## config.mk

```make
export PLATFORM = ihp-sg13g2
export DESIGN_NAME = count_capture_unit
export DESIGN_NICKNAME = d
export VERILOG_FILES = /design/src/rtl/capture_pkg.sv /design/src/rtl/sync_fifo.sv /design/src/rtl/count_capture_unit.sv
export SDC_FILE = /design/constraint.sdc
export NUM_CORES = 1
export LEC_CHECK = 0
export ABC_AREA = 1
export BUFFER_PORTS_ARGS = -buffer_cell sg13g2_buf_2
export CORE_MARGIN = 22
export CORE_UTILIZATION = 40
export DETAILED_ROUTE_END_ITERATION = 10
export REMOVE_ABC_BUFFERS = 1
export SLEW_MARGIN = 10
export SYNTH_ARGS = -nofsm -noshare
export SYNTH_HDL_FRONTEND = slang
export SYNTH_HIERARCHICAL = 1
export SYNTH_SLANG_ARGS = --single-unit
export TNS_END_PERCENT = 5
```

## constraint.sdc

```tcl
create_clock -name clk -period 1.2 [get_ports clk]
set_input_delay 0.18 -clock clk [delete_from_list [all_inputs] [get_ports clk]]
set_output_delay 0.18 -clock clk [all_outputs]
set_load 0.05 [all_outputs]
```

## src/rtl/capture_pkg.sv

```systemverilog
// Shared constants and the timestamp layout for the count capture unit.
// The default widths here describe the stamp seen by the display/logging stage.
package capture_pkg;

    localparam int CNT_W_DEF       = 4;
    localparam int EPOCH_W_DEF     = 4;
    localparam int DEPTH_DEF       = 4;
    localparam int SYNC_STAGES_DEF = 2;
    localparam int TS_W            = EPOCH_W_DEF + CNT_W_DEF;

    typedef struct packed {
        logic [EPOCH_W_DEF-1:0] epoch;
        logic [CNT_W_DEF-1:0]   count;
    } timestamp_t;

endpackage

```

## src/rtl/sync_fifo.sv

```systemverilog
// Show-ahead single-clock FIFO: pop_data is the head entry whenever empty=0.
// A push into a full FIFO is accepted only when a pop happens in the same cycle.
module sync_fifo #(
    parameter int WIDTH = 8,
    parameter int DEPTH = 4,
    localparam int AW   = $clog2(DEPTH)
) (
    input  logic             clk,
    input  logic             rst,
    input  logic             push,
    input  logic [WIDTH-1:0] push_data,
    input  logic             pop,
    output logic [WIDTH-1:0] pop_data,
    output logic             full,
    output logic             empty,
    output logic [AW:0]      level
);

    logic [WIDTH-1:0] mem [DEPTH];
    logic [AW:0]      wr_ptr;
    logic [AW:0]      rd_ptr;
    logic             do_push;
    logic             do_pop;

    assign empty   = (wr_ptr == rd_ptr);
    assign full    = (wr_ptr[AW] != rd_ptr[AW]) && (wr_ptr[AW-1:0] == rd_ptr[AW-1:0]);
    assign level   = wr_ptr - rd_ptr;
    assign do_pop  = pop & ~empty;
    assign do_push = push & (~full | do_pop);

    // Gating with empty keeps the output at zero out of reset without clearing storage.
    assign pop_data = empty ? '0 : mem[rd_ptr[AW-1:0]];

    always_ff @(posedge clk or posedge rst) begin
        if (rst) begin
            wr_ptr <= '0;
            rd_ptr <= '0;
        end else begin
            if (do_push) wr_ptr <= wr_ptr + 1'b1;
            if (do_pop)  rd_ptr <= rd_ptr + 1'b1;
        end
    end

    // NOTE: storage is deliberately not reset; validity lives entirely in the pointers.
    always_ff @(posedge clk) begin
        if (do_push) mem[wr_ptr[AW-1:0]] <= push_data;
    end

endmodule

```

## src/rtl/count_capture_unit.sv

```systemverilog
// Timestamps rising edges of an asynchronous event with {epoch, count} and
// queues them for a valid/ready consumer; epoch counts wraps of the counter.
module count_capture_unit
    import capture_pkg::*;
#(
    parameter int CNT_W       = CNT_W_DEF,
    parameter int EPOCH_W     = EPOCH_W_DEF,
    parameter int DEPTH       = DEPTH_DEF,
    parameter int SYNC_STAGES = SYNC_STAGES_DEF
) (
    input  logic                      clk,
    input  logic                      rst,
    input  logic [CNT_W-1:0]          q_in,
    input  logic                      event_in,
    output logic [EPOCH_W+CNT_W-1:0]  ts_data,
    output logic                      ts_valid,
    input  logic                      ts_ready,
    output logic                      overflow,
    input  logic                      clr_ovf,
    output logic [$clog2(DEPTH):0]    level
);

    typedef struct packed {
        logic [EPOCH_W-1:0] epoch;
        logic [CNT_W-1:0]   count;
    } stamp_t;

    logic [SYNC_STAGES-1:0] sync_q;
    logic                   sync_prev;
    logic                   event_edge;
    logic [CNT_W-1:0]       q_prev;
    logic [EPOCH_W-1:0]     epoch;
    logic                   wrap_now;
    stamp_t                 stamp;
    logic                   fifo_full;
    logic                   fifo_empty;
    logic                   pop;
    logic                   push;
    logic                   drop;

    assign event_edge = sync_q[SYNC_STAGES-1] & ~sync_prev;
    assign wrap_now   = (q_prev == '1) && (q_in == '0);

    // The stamp folds in a wrap happening on this very edge, so it matches the new epoch.
    assign stamp.epoch = epoch + EPOCH_W'(wrap_now);
    assign stamp.count = q_in;

    assign ts_valid = ~fifo_empty;
    assign pop      = ts_valid & ts_ready;
    assign push     = event_edge & (~fifo_full | pop);
    assign drop     = event_edge & fifo_full & ~pop;

    always_ff @(posedge clk or posedge rst) begin
        if (rst) begin
            sync_q    <= '0;
            sync_prev <= 1'b0;
            q_prev    <= '0;
            epoch     <= '0;
            overflow  <= 1'b0;
        end else begin
            sync_q    <= {sync_q[SYNC_STAGES-2:0], event_in};
            sync_prev <= sync_q[SYNC_STAGES-1];
            q_prev    <= q_in;
            epoch     <= epoch + EPOCH_W'(wrap_now);
            if (drop)         overflow <= 1'b1;
            else if (clr_ovf) overflow <= 1'b0;
        end
    end

    sync_fifo #(
        .WIDTH ($bits(stamp_t)),
        .DEPTH (DEPTH)
    ) u_fifo (
        .clk       (clk),
        .rst       (rst),
        .push      (push),
        .push_data (stamp),
        .pop       (pop),
        .pop_data  (ts_data),
        .full      (fifo_full),
        .empty     (fifo_empty),
        .level     (level)
    );

endmodule

```

## ihp-sg13g2_excerpts/config.mk

```make
# Some lines of ihp-sg13g2/config.mk
# The design's config.mk overrides what is set with ?=.
export DONT_USE_CELLS += \
sg13g2_lgcp_1 \
sg13g2_sighold \
sg13g2_slgcp_1 \
sg13g2_dfrbp_2
export MIN_ROUTING_LAYER    ?= Metal2
export MAX_ROUTING_LAYER    ?= Metal5
```

## ihp-sg13g2_excerpts/tech.lef

```lef
# Some lines of ihp-sg13g2/lef/sg13g2_tech.lef
LAYER Metal1
  TYPE ROUTING ;
  DIRECTION HORIZONTAL ;
  PITCH 0.42 ;
  WIDTH 0.16 ;
END Metal1
LAYER Metal2
  TYPE ROUTING ;
  DIRECTION VERTICAL ;
  PITCH 0.48 ;
  WIDTH 0.20 ;
END Metal2
LAYER Metal3
  TYPE ROUTING ;
  DIRECTION HORIZONTAL ;
  PITCH 0.42 ;
  WIDTH 0.20 ;
END Metal3
LAYER Metal4
  TYPE ROUTING ;
  DIRECTION VERTICAL ;
  PITCH 0.48 ;
  WIDTH 0.20 ;
END Metal4
LAYER Metal5
  TYPE ROUTING ;
  DIRECTION HORIZONTAL ;
  PITCH 0.42 ;
  WIDTH 0.20 ;
END Metal5
# Some lines of ihp-sg13g2/lef/sg13g2_stdcell.lef
SITE CoreSite
  CLASS CORE ;
  SIZE 0.48 BY 3.78 ;
END CoreSite
```

## ihp-sg13g2_excerpts/setRC.tcl

```tcl
# Some lines of ihp-sg13g2/setRC.tcl
# Resistance in kohm and capacitance in pF, per um of wire. Final timing uses extracted values instead.
set_layer_rc -layer Metal2 -resistance 2.53519E-03 -capacitance 1.69121E-04
set_layer_rc -layer Metal3 -resistance 1.54329E-03 -capacitance 1.82832E-04
set_layer_rc -layer Metal4 -resistance 6.31424E-04 -capacitance 1.66454E-04
set_layer_rc -layer Metal5 -resistance 6.84051E-04 -capacitance 8.57431E-05
set_wire_rc -signal -resistance 2.07259E-03 -capacitance 1.73072E-04
set_wire_rc -clock -resistance 2.48603E-03 -capacitance 1.44812E-04
```

## ihp-sg13g2_excerpts/cells.lib

```liberty
/* An excerpt, not the whole library; the values are those that the flow read. Cells: for some kinds
   of gate, the type with the most instances after synthesis (run 1). Some cells of the worst setup
   path after synthesis (run 1) are included. Delay tables are given for some arcs of that path, cut
   to the rows and columns near its slews and loads. Where several tables fit an arc's edges, the
   slowest sets its delay; tables that set no delay on this path are left out. Other cells,
   attributes and tables are omitted. */
/* ihp-sg13g2/lib/sg13g2_stdcell_typ_1p20V_25C.lib */
library (sg13g2_stdcell_typ_1p20V_25C) {
  delay_model : table_lookup;
  capacitive_load_unit (1,pf);
  leakage_power_unit : "1pW";
  time_unit : "1ns";
  voltage_unit : "1V";
  nom_temperature : 25;
  nom_voltage : 1.2;
  operating_conditions (sg13g2_stdcell_typ_1p20V_25C) {
    process : 1;
    temperature : 25;
    voltage : 1.2;
  }
  lu_table_template (TIMING_DELAY_7x7ds1) {
    variable_1 : input_net_transition;
    variable_2 : total_output_net_capacitance;
  }
  cell (sg13g2_buf_2) {
    area : 9.072;
    pin (X) {
      direction : "output";
      function : "A";
      timing () {
        related_pin : "A";
        timing_sense : positive_unate;
        timing_type : combinational;
        cell_rise (TIMING_DELAY_7x7ds1) {
          index_1 ("0.0186, 0.0966, 0.174");
          index_2 ("0.001, 0.0468, 0.078");
          values ( \
            "0.0560683, 0.126202, 0.169967", \
            "0.0935084, 0.164723, 0.20844", \
            "0.117733, 0.190429, 0.234213" \
          );
        }
      }
    }
    pin (A) {
      direction : "input";
      capacitance : 0.00261926;
    }
  }
  cell (sg13g2_dfrbpq_1) {
    area : 48.9888;
    cell_leakage_power : 510.516;
    pin (Q) {
      direction : "output";
      function : "IQ";
      timing () {
        related_pin : "CLK";
        timing_sense : non_unate;
        timing_type : rising_edge;
        cell_fall (TIMING_DELAY_7x7ds1) {
          index_1 ("0.0186, 0.0966");
          index_2 ("0.001, 0.0234, 0.039");
          values ( \
            "0.154285, 0.209118, 0.243731", \
            "0.191894, 0.246853, 0.281603" \
          );
        }
      }
    }
    pin (CLK) {
      direction : "input";
      capacitance : 0.00276968;
    }
    pin (D) {
      direction : "input";
      capacitance : 0.00141962;
    }
    pin (RESET_B) {
      direction : "input";
      capacitance : 0.00508666;
    }
    ff (IQ,IQN) {
      clear : "RESET_B'";
      clocked_on : "CLK";
      next_state : "D";
    }
  }
  cell (sg13g2_inv_1) {
    area : 5.4432;
    cell_leakage_power : 63.0032;
    pin (Y) {
      direction : "output";
      function : "!(A)";
    }
    pin (A) {
      direction : "input";
      capacitance : 0.00286745;
    }
  }
  cell (sg13g2_nand2_1) {
    area : 7.2576;
    pin (Y) {
      direction : "output";
      function : "!(A*B)";
      timing () {
        related_pin : "B";
        timing_sense : negative_unate;
        timing_type : combinational;
        cell_rise (TIMING_DELAY_7x7ds1) {
          index_1 ("0.0186, 0.0966");
          index_2 ("0.001, 0.0234");
          values ( \
            "0.0264791, 0.090237", \
            "0.0522366, 0.133473" \
          );
        }
      }
    }
    pin (A) {
      direction : "input";
      capacitance : 0.00288593;
    }
    pin (B) {
      direction : "input";
      capacitance : 0.00297812;
    }
  }
  cell (sg13g2_nand2_2) {
    area : 10.8864;
    cell_leakage_power : 160.595;
    pin (Y) {
      direction : "output";
      function : "!(A*B)";
    }
    pin (A) {
      direction : "input";
      capacitance : 0.00559162;
    }
    pin (B) {
      direction : "input";
      capacitance : 0.00571313;
    }
  }
  cell (sg13g2_nor2_1) {
    area : 7.2576;
    cell_leakage_power : 82.9235;
    pin (Y) {
      direction : "output";
      function : "!(A+B)";
    }
    pin (A) {
      direction : "input";
      capacitance : 0.00304068;
    }
    pin (B) {
      direction : "input";
      capacitance : 0.00291906;
    }
  }
  cell (sg13g2_nor2b_1) {
    area : 9.072;
    pin (Y) {
      direction : "output";
      function : "!(A+!B_N)";
      timing () {
        related_pin : "A";
        timing_sense : negative_unate;
        timing_type : combinational;
        cell_rise (TIMING_DELAY_7x7ds1) {
          index_1 ("0.0186, 0.0966, 0.174");
          index_2 ("0.001, 0.0234");
          values ( \
            "0.035322, 0.168088", \
            "0.0582541, 0.20336", \
            "0.0706163, 0.236802" \
          );
        }
        cell_fall (TIMING_DELAY_7x7ds1) {
          index_1 ("0.0186, 0.0966");
          index_2 ("0.001, 0.0234, 0.039");
          values ( \
            "0.0218649, 0.0737125, 0.108211", \
            "0.0430792, 0.119788, 0.157283" \
          );
        }
      }
    }
    pin (A) {
      direction : "input";
      capacitance : 0.00292348;
    }
    pin (B_N) {
      direction : "input";
      capacitance : 0.00226593;
    }
  }
  cell (sg13g2_o21ai_1) {
    area : 9.072;
    cell_leakage_power : 126.64;
    pin (Y) {
      direction : "output";
      function : "!((A1+A2)*B1)";
    }
    pin (A1) {
      direction : "input";
      capacitance : 0.00337155;
    }
    pin (A2) {
      direction : "input";
      capacitance : 0.0033406;
    }
    pin (B1) {
      direction : "input";
      capacitance : 0.00320963;
    }
  }
  cell (sg13g2_xnor2_1) {
    area : 14.5152;
    pin (Y) {
      direction : "output";
      function : "!(A^B)";
      timing () {
        related_pin : "A";
        timing_sense : positive_unate;
        timing_type : combinational;
        when : "B";
        cell_fall (TIMING_DELAY_7x7ds1) {
          index_1 ("0.0186, 0.0966, 0.174");
          index_2 ("0.001, 0.0234, 0.039");
          values ( \
            "0.071193, 0.16795, 0.232227", \
            "0.106734, 0.203694, 0.26812", \
            "0.130174, 0.227612, 0.291968" \
          );
        }
      }
    }
    pin (A) {
      direction : "input";
      capacitance : 0.00562179;
    }
    pin (B) {
      direction : "input";
      capacitance : 0.00508831;
    }
  }
}
```

The excerpt's cells in the synthesized netlist (run 1):

Cells by type
* dfrbpq_1: number 50, area 2449.4 sq um
* nand2_2: number 45, area 489.9 sq um
* nand2_1: number 32, area 232.2 sq um
* inv_1: number 21, area 114.3 sq um
* nor2_1: number 16, area 116.1 sq um
* o21ai_1: number 12, area 108.9 sq um
* xnor2_1: number 7, area 101.6 sq um
* nor2b_1: number 6, area 54.4 sq um
* buf_2: number 5, area 45.4 sq um
* types not in the excerpt (16): number 88, area 1036.0 sq um
* all cells: number 282, area 4748.3 sq um

Cell delays on the worst setup path before layout (run 1):

OpenSTA, ideal clock, no wires.

* path kind: flip-flop to flip-flop
* launch clock arrival: 0.0000 ns

Arc by arc
* dfrbpq_1: pins CLK -> Q, transitions rise -> fall, slew at the input 0.0000 ns, fanout 1, load capacitance 0.0084 pF, cell delay 0.1635 ns
* buf_8: pins A -> X, transitions fall -> fall, slew at the input 0.0358 ns, fanout 8, load capacitance 0.0310 pF, cell delay 0.0818 ns
* xnor2_1: pins A -> Y, transitions fall -> fall, slew at the input 0.0276 ns, fanout 2, load capacitance 0.0079 pF, cell delay 0.1052 ns
* nand2_1: pins B -> Y, transitions fall -> rise, slew at the input 0.0672 ns, fanout 2, load capacitance 0.0060 pF, cell delay 0.0592 ns
* nor2_1: pins B -> Y, transitions rise -> fall, slew at the input 0.0467 ns, fanout 2, load capacitance 0.0054 pF, cell delay 0.0416 ns
* buf_2: pins A -> X, transitions fall -> fall, slew at the input 0.0303 ns, fanout 11, load capacitance 0.0356 pF, cell delay 0.1131 ns
* nor2b_1: pins A -> Y, transitions fall -> rise, slew at the input 0.0660 ns, fanout 2, load capacitance 0.0059 pF, cell delay 0.0800 ns
* nor2b_1: pins A -> Y, transitions rise -> fall, slew at the input 0.0753 ns, fanout 2, load capacitance 0.0057 pF, cell delay 0.0519 ns
* nor3_1: pins C -> Y, transitions fall -> rise, slew at the input 0.0358 ns, fanout 1, load capacitance 0.0027 pF, cell delay 0.0754 ns
* buf_2: pins A -> X, transitions rise -> rise, slew at the input 0.0758 ns, fanout 10, load capacitance 0.0322 pF, cell delay 0.1319 ns
* buf_1: pins A -> X, transitions rise -> rise, slew at the input 0.0768 ns, fanout 10, load capacitance 0.0311 pF, cell delay 0.1621 ns
* nand4_1: pins B -> Y, transitions rise -> fall, slew at the input 0.1348 ns, fanout 1, load capacitance 0.0029 pF, cell delay 0.1220 ns
* nand2_1: pins B -> Y, transitions fall -> rise, slew at the input 0.0831 ns, fanout 1, load capacitance 0.0014 pF, cell delay 0.0492 ns

* arrival: 1.2370 ns
* data required time: 1.0802 ns
* setup slack: -0.1569 ns

==> impl_metrics.tcl, run 1 <==
set metrics [dict create \
    clkTransAtPathRegs_ns 0.05 \
    grt_max_degree 9 \
    dpl.hpwl_um 6625 \
    ys_types 25 \
    htree_levels 3 \
    place_congestion 0.4734 \
    reg2reg_to "u_fifo/mem[0][7]" \
    clkLatencyLatePin_ns 0.24 \
    max_cap_viol_count 0 \
    cts_buffers 9 \
    grt_pass1_wl_um 13800 \
    crit_required_ns 1.02 \
    hold_violations 0 \
    wl_per_cell_um 22.67 \
    p_leak_uw 0.3794 \
    powerDensity_nw_per_um2 1277 \
    crit_fanout 8 \
    crit_end "ts_data[7]" \
    portBuffers 21 \
    die_w_um 153.0 \
    rsz0062_at_grt "yes" \
    path_depth 8 \
    vdd_ir_drop_max_v 0.01781 \
    core_um2 11480 \
    clock_skew_ns 0.005791 \
    grt_overflow 0 \
    wl_metal4_um 26 \
    antenna_found_initial 0 \
    synth.largest_area_cell "dfrbpq_1" \
    tapCellCount 0 \
    cp_slowest_cell "dfrbpq_2" \
    synthFlopType "dfrbpq_1" \
    grt.total_usage_pct 5.273 \
    path_common_cell "buf_8" \
    initial_core_util_pct 41.36 \
    dp.cells 367 \
    drc 0 \
    hp-class "in -> reg" \
    status "complete, but fails checks" \
    syn_area_um2 4748 \
    ant_nets 0 \
    synth_most_common_cell "dfrbpq_1" \
    violations "negative setup slack" \
    cts_root_buf "buf_4" \
    worst_setup_path_start_kind "flip-flop" \
    clk_path_buf_depth 2 \
    layout-drive-gt1-share_pct 32.21 \
    crit_chain "buf_8 > buf_8 > buf_2 > nor2_2 > buf_8 > a221oi_1 > nor2_1 > buf_8" \
    cpPeakStageDelay_ns 0.22 \
    worstHoldStart "clr_ovf" \
    ys_top_cells_by_area "dfrbpq_1 52%, nand2_2 10%, nand4_1 7.6%" \
    drt_iter0_drc 64 \
    synth-seq-area-share_pct 51.59 \
    fin_util_pct 51.19 \
    drtPass1Iterations 4 \
    cpLargestDelayFamily "buffers and inverters" \
    dieArea_um2 23390 \
    setup_violations 43 \
    cts.sinks 50 \
    worst_pin_slew_ns 0.2627 \
    avgSynthCellArea_um2 16.84 \
    vias 2095 \
    n_antenna_cell 0 \
    nets 390 \
    drv_fanout 0 \
    layout_setup_ws_ns -0.1529 \
    worst-path-buf-inv 5 \
    cp.arrival_ns 1.17 \
    reg2reg_slack_ns -0.06 \
    yosys.area.top_type_share_pct 51.59 \
    critical_path_class "reg -> out" \
    syn_to_final_growth_pct 23.77 \
    rr_worst_depth 9 \
    slew_headroom_pct 89.52 \
    chipHeight_um 153.0 \
    synthCells 282 \
    ys_seq_elements 50 \
    wl_um 8728 \
    min_period_over_period_pct 112.7 \
    vias_per_cell 5.442 \
    metal2_length_um 4878 \
    cp-startpoint "u_fifo/rd_ptr[0]" \
    timing.rr.start "u_fifo/rd_ptr[2]" \
    io_pins 22 \
    yosysWarningCount 4 \
    end_kind "output port" \
    clock.fmax_mhz 739.1 \
    first_global_vias 2238 \
    fillCellCount 682 \
    wl_metal3_um 3822 \
    cts_tree "built" \
    report.final.slew_viol_count 0 \
    hold_depth 2 \
    synthTopCellsByCount "50 x dfrbpq_1, 45 x nand2_2, 33 x nand4_1" \
    placementRows 28 \
    stdcell_count 385 \
    fin_crit_ns 1.353 \
]
layout by cell type, fill, tap and decap left out, drive strengths merged:
master / instances
buf: 85
nand2: 77
dfrbpq: 50
nand4: 33
tiehi: 32
inv: 29
nor2: 19
o21ai: 12
a21oi: 11
a221oi: 8
xnor2: 7
nand3: 6
nor2b: 6
xor2: 5
nor3: 3
nand3b: 1
dlygate4sd3: 1
layout make-up:
cell class	instances	area (µm²)	share of cell area, %
Inverter	23	134.3	2.285
Sequential cell	50	2451	41.71
Clock buffer	9	130.6	2.223
Multi-Input combinational cell	188	1931	32.85
Tie cell	32	232.2	3.952
Clock inverter	6	32.66	0.5557
Timing Repair Buffer	77	965.3	16.42
per-layer routing:
metal,GRT usage [%],part of all wire [%]
Metal4,0,0.30
Metal2,13.27,56
Metal3,8.395,44
Metal5,0,0
worst min path at each step:
stage	endpoint	slack, ns
finish	overflow	0.09
detailed placement	sync_q[1]	0.19
CTS	sync_q[0]	0.02
global placement	sync_q[1]	0.19
global route	overflow	0.06
floorplan	sync_q[1]	0.18
repair_timing:
action	in CTS	in global routing
endpoints found under the hold margin	0	1
hold buffers	0	1
pin swaps	9	12
endpoints found under the setup margin	46	47
resized for setup	34	14
setup buffers	3	1
metrics by stage:
stage          TNS (ns)  hold slack, ns  power [µW]  setup slack [ns]  instance area [µm²]
3_3_place_gp     -1.129          0.1856        6144          -0.04980                 5423
6_report         -2.366         0.08650        7507           -0.1529                 5877
5_1_grt          -7.389         0.05911        7902           -0.2377                 5877
3_5_place_dp     -2.916          0.1865        6179          -0.09704                 5423
2_1_floorplan    -60.42          0.1836        4992            -1.724                 4707
4_1_cts          -2.487         0.01530        7342           -0.1580                 5788
registers in the layout (all words and copies together), names as in the netlist:
register       cells
epoch              4
q_prev             4
u_fifo/wr_ptr      3
u_fifo/mem        32
sync_prev          1
sync_q             2
u_fifo/rd_ptr      3
overflow           1
report_power, final:
group / total, µW / internal, µW / switching (µW)
clock network: 668 / 292 / 377
logic: 3720 / 1650 / 2060
registers: 3120 / 2920 / 205
total: 7510 / 4860 / 2640
cells by family after synthesis:
kind of cell,share of synthesized area (%)
buffers and inverters,8.407
AND/OR/NAND/NOR,29.35
XOR/XNOR,3.668
other,0.1528
flip-flops,51.59
AO/OA/AOI/OAI,6.840
worst register-to-register path, delay by kind of cell, from the launching register on:
kind                      cells  stage delay, ns
xor gates and xnor gates      1            0.16
buffers and inverters         3            0.39
DFF                           1            0.19
and+or+nand+nor               5            0.41
(Power assumes the default switching activity.)
==> run 2: changes to the inputs <==
- RECOVER_POWER: default -> 50
- TNS_END_PERCENT: 5 -> 20
==> impl_metrics.tcl, run 2 (synthesis gave the netlist of run 1 again) <==
set metrics [dict create \
    final_cell_area_um2 6096 \
    critical_path_class "reg -> out" \
    die_w_um 153.0 \
    drv_fanout 0 \
    cts_buffers 9 \
    cts.sinks 50 \
    cts_root_buf "buf_4" \
    hold_violations 0 \
    place_congestion 0.4734 \
    layout-drive-gt1-share_pct 35.55 \
    end_kind "output port" \
    antenna_found_initial 0 \
    grt_max_degree 9 \
    setup_violations 46 \
    violations "negative setup slack" \
    io_pins 22 \
    layout_commonest_cell "nand2_2" \
    placed_cell_area_um2 5423 \
    vias_per_cell 5.414 \
    status "complete, but fails checks" \
    clock.fmax_mhz 740.0 \
    rsz0062_at_grt "yes" \
    first_global_vias 2253 \
    layout_setup_ws_ns -0.1513 \
    placementRows 28 \
    initial_core_util_pct 41.36 \
    wl_per_cell_um 22.90 \
    chipHeight_um 153.0 \
    drt_iter0_drc 71 \
    ant_nets 0 \
    slew_headroom_pct 89.98 \
    syn_to_final_growth_pct 28.39 \
    dp.cells 367 \
    reg2reg_slack_ns -0.09 \
    min_period_over_period_pct 112.6 \
    fillCellCount 666 \
    vdd_ir_drop_max_v 0.03207 \
    nets 396 \
    portBuffers 21 \
    htree_levels 3 \
    clkTransAtPathRegs_ns 0.06 \
    fin_crit_ns 1.351 \
    fin_hold_ws_ns 0.09248 \
    worst_setup_path_start_kind "flip-flop" \
    reg2reg_to "u_fifo/mem[0][7]" \
    hold_depth 2 \
    crit_required_ns 1.02 \
    report.final.slew_viol_count 0 \
    stdcell_count 391 \
    core_um2 11480 \
    cp-startpoint "u_fifo/rd_ptr[0]" \
    max_cap_viol_count 0 \
    n_antenna_cell 0 \
    drtPass1Iterations 4 \
    drc 0 \
    crit_end "ts_data[7]" \
    cts_tree "built" \
    dieArea_um2 23390 \
    timing.rr.start "u_fifo/rd_ptr[1]" \
    crit_fanout 8 \
    clkLatencyLatePin_ns 0.24 \
    vias 2117 \
    layout_common_cells "57 x nand2_2, 47 x dfrbpq_1, 33 x nand4_1" \
    cp.arrival_ns 1.17 \
    wl_um 8953 \
    dpl.hpwl_um 6625 \
    tapCellCount 0 \
    clock_skew_ns 0.009152 \
    grt_overflow 0 \
    hp-class "in -> reg" \
    grt_pass1_wl_um 14030 \
    largest_register_ffs 32 \
    clk_path_buf_depth 2 \
    grt.total_usage_pct 5.371 \
    powerDensity_nw_per_um2 1294 \
    rr_worst_depth 10 \
    p_leak_uw 0.3723 \
    worst_pin_slew_ns 0.2511 \
]
run 2: how the worst min path moves through the flow:
| stage | from | to | slack, ns |
|---|---|---|---|
| 2_1_floorplan | sync_q[0] | sync_q[1] | 0.18 |
| 3_3_place_gp | sync_q[0] | sync_q[1] | 0.19 |
| 3_5_place_dp | sync_q[0] | sync_q[1] | 0.19 |
| 4_1_cts | event_in | sync_q[0] | 0.02 |
| 5_1_grt | clr_ovf | overflow | 0.06 |
| 6_report | clr_ovf | overflow | 0.09 |
run 2: report_power, final:
part	total (µW)	internal, µW	switching (µW)
sequential	3130	2920	207
clock	668	292	376
combinational	4090	1920	2170
run 2: stage by stage:
| stage | worst slack [ns] | TNS, ns | util (%) | power (µW) |
|---|---|---|---|---|
| 2_1_floorplan | -1.724 | -60.42 | - | 4992 |
| 3_3_place_gp | -0.04980 | -1.129 | 47.23 | 6144 |
| 3_5_place_dp | -0.09704 | -2.916 | 47.23 | 6179 |
| 4_1_cts | -0.1548 | -2.332 | 51.41 | 7609 |
| 5_1_grt | -0.2325 | -8.659 | 53.10 | 8296 |
| 6_report | -0.1513 | -3.524 | 53.10 | 7890 |
run 2: final cells by class:
type / instances / area [µm²] / share of cell area [%]
sequential: 50 / 2455 / 40.27
tie: 32 / 232.2 / 3.810
clock buffer: 9 / 130.6 / 2.143
timing repair buffer: 83 / 1129 / 18.51
multi-input combinational: 188 / 1976 / 32.41
inverter: 23 / 141.5 / 2.321
clock inverter: 6 / 32.66 / 0.5357
run 2: metal layers:
metal	up-vias	routed length (µm)	global-route usage (%)	share of wire [%]
Metal3	26	3816	8.380	43
Metal2	923	5013	13.74	56
Metal1	1168	-	-	-
Metal5	-	0	0	0
Metal4	0	123	0	1.4
run 2: repair_timing:
item,4_1_cts,5_1_grt
endpoints found under the hold margin,0,1
hold buffers,0,1
setup buffers,5,5
endpoints found under the setup margin,46,48
resized for setup,48,31
pin swaps,21,12
run 2: critical path: stages, from the launching register on:
cell	delay, ns
dfrbpq_2	0.22
buf_8	0.09
buf_16	0.07
buf_2	0.07
nor2_2	0.04
buf_8	0.08
a221oi_1	0.17
nor2_1	0.09
buf_8	0.10
==> run 3: changes to the inputs <==
- CORE_ASPECT_RATIO: default -> 1.5
- SETUP_SLACK_MARGIN: default -> 0.15
- TNS_END_PERCENT: 20 -> default
==> impl_metrics.tcl, run 3 (synthesis gave the netlist of run 1 again) <==
set metrics [dict create \
    status "complete, but fails checks" \
    violations "negative setup slack" \
    cpPeakStageDelay_ns 0.20 \
    max_cap_viol_count 0 \
    clkTransAtPathRegs_ns 0.05 \
    chipHeight_um 177.4 \
    grt_overflow 0 \
    crit_required_ns 1.31 \
    grt.total_usage_pct 5.390 \
    fin_setup_tns_ns -4.520 \
    hold_violations 0 \
    layout_commonest_cell "nand2_2" \
    worst_setup_path_start_kind "flip-flop" \
    n_antenna_cell 0 \
    setup_violations 46 \
    multiInputGateArea_um2 2019 \
    dieArea_um2 23590 \
    cts_tree "built" \
    final_cell_area_um2 6510 \
    first_global_vias 2193 \
    worst-path-buf-inv 4 \
    p_leak_uw 0.3797 \
    path_common_cell "buf_8" \
    end_kind "flip-flop" \
    path_depth 10 \
    clock.fmax_mhz 744.0 \
    cts_root_buf "buf_4" \
    portBuffers 21 \
    drc 0 \
    io_pins 22 \
    clock_skew_ns 0.005244 \
    nets 410 \
    core_um2 11750 \
    reg2reg_slack_ns -0.14 \
    fin_crit_ns 1.344 \
    place_congestion 0.4671 \
    drt_iter0_drc 120 \
    tapCellCount 0 \
    wl_per_cell_um 22.34 \
    clkLatencyLatePin_ns 0.23 \
    initial_core_util_pct 40.42 \
    grt_pass1_wl_um 13900 \
    critical_path_class "reg -> reg" \
    min_period_over_period_pct 112.0 \
    fillCellCount 630 \
    antenna_found_initial 0 \
    rsz0062_at_grt "yes" \
    crit_fanout 8 \
    stdcell_count 405 \
    timing.rr.start "u_fifo/rd_ptr[2]" \
    vias_per_cell 5.551 \
    cp-startpoint "u_fifo/rd_ptr[2]" \
    fin_hold_ws_ns 0.09753 \
    worst_pin_slew_ns 0.2025 \
    crit_chain "xnor2_1 > buf_2 > nor2_2 > nor2b_2 > nor3_2 > buf_8 > buf_8 > buf_8 > nand4_1 > nand2_1" \
    layout_setup_ws_ns -0.1441 \
    place_ws_ns -0.1030 \
    ant_nets 0 \
    largest_register_ffs 32 \
    die_w_um 133.0 \
    placed_cell_area_um2 5527 \
    cts_buffers 9 \
    worstHoldStart "clr_ovf" \
    vias 2248 \
    placementRows 35 \
    rr_worst_depth 10 \
    cpLargestDelayFamily "simple AND/OR/NAND/NOR gates" \
    hp-class "in -> reg" \
    vdd_ir_drop_max_v 0.009121 \
    layout_common_cells "59 x nand2_2, 47 x dfrbpq_1, 41 x buf_1" \
    slew_headroom_pct 91.93 \
    cp_slowest_cell "dfrbpq_2" \
    dpl.hpwl_um 6738 \
    drtPass1Iterations 4 \
    hold_depth 2 \
    seqCellArea_um2 2455 \
    drv_fanout 0 \
    report.final.slew_viol_count 0 \
    layout-drive-gt1-share_pct 38.27 \
    wl_um 9047 \
    grt_max_degree 9 \
    clk_path_buf_depth 2 \
    cts.sinks 50 \
    cp.arrival_ns 1.46 \
    dp.cells 374 \
    powerDensity_nw_per_um2 1310 \
    syn_to_final_growth_pct 37.10 \
    htree_levels 3 \
]
-- run 3: changes by cell type in the layout (fill, tap and decap cells not counted), moves of 3 or more --
cell and change:
buf_1 +10, buf_8 +10, buf_2 -8, nor2_1 -7, nor2_2 +7, buf_16 +3
-- run 3: path summary, 6_finish.rpt --
path	endpoint
worst max-delay path	u_fifo/mem[3][6]
worst min-delay path	overflow
worst max register to register	u_fifo/mem[3][6]
worst min register to register	sync_q[1]
max in group asynchronous	epoch[0]
min in group asynchronous	sync_q[0]
-- run 3: metrics by stage --
step,utilization [%],total power (µW)
after floorplan,-,4992
after global placement,47.04,6215
after detailed placement,47.04,6258
after CTS,52.26,7975
after global routing,55.41,8948
final,55.41,8526
-- run 3: per-layer routing --
metal / wire length, µm / vias to the layer above / part of all wire [%] / track usage (%)
Metal2: 5467 / 990 / 60 / 15.67
Metal4: 352 / 2 / 3.9 / 0
Metal5: 25 / - / 0.28 / 0
Metal1: - / 1191 / - / -
Metal3: 3202 / 65 / 35 / 7.031
-- run 3: final cells by class --
| type | instances | share of cell area (%) |
|---|---|---|
| timing repair buffer | 97 | 22.83 |
| clock inverter | 6 | 0.5017 |
| multi-input combinational | 188 | 31.02 |
| clock buffer | 9 | 2.007 |
| sequential | 50 | 37.71 |
| inverter | 23 | 2.369 |
| tie | 32 | 3.567 |
-- run 3: repair_timing --
| item | 4_1_cts | 5_1_grt |
|---|---|---|
| endpoints found under the setup margin | 48 | 52 |
| setup buffers | 8 | 7 |
| resized for setup | 62 | 50 |
| hold buffers | 0 | 1 |
| pin swaps | 23 | 33 |
| endpoints found under the hold margin | 0 | 1 |
-- run 3: power by group --
group          internal, µW  switching [µW]
Sequential             2920             209
Clock                   292             364
Combinational          2390            2340
Total                  5610            2920
-- run 3: worst register-to-register path, stage by stage, from the launching register on --
cell and delay [ns]:
dfrbpq_2 0.20, xnor2_1 0.17, buf_2 0.14, nor2_2 0.04, nor2b_2 0.09, nor3_2 0.12, buf_8 0.11, buf_8 0.09
buf_8 0.08, nand4_1 0.14, nand2_1 0.05
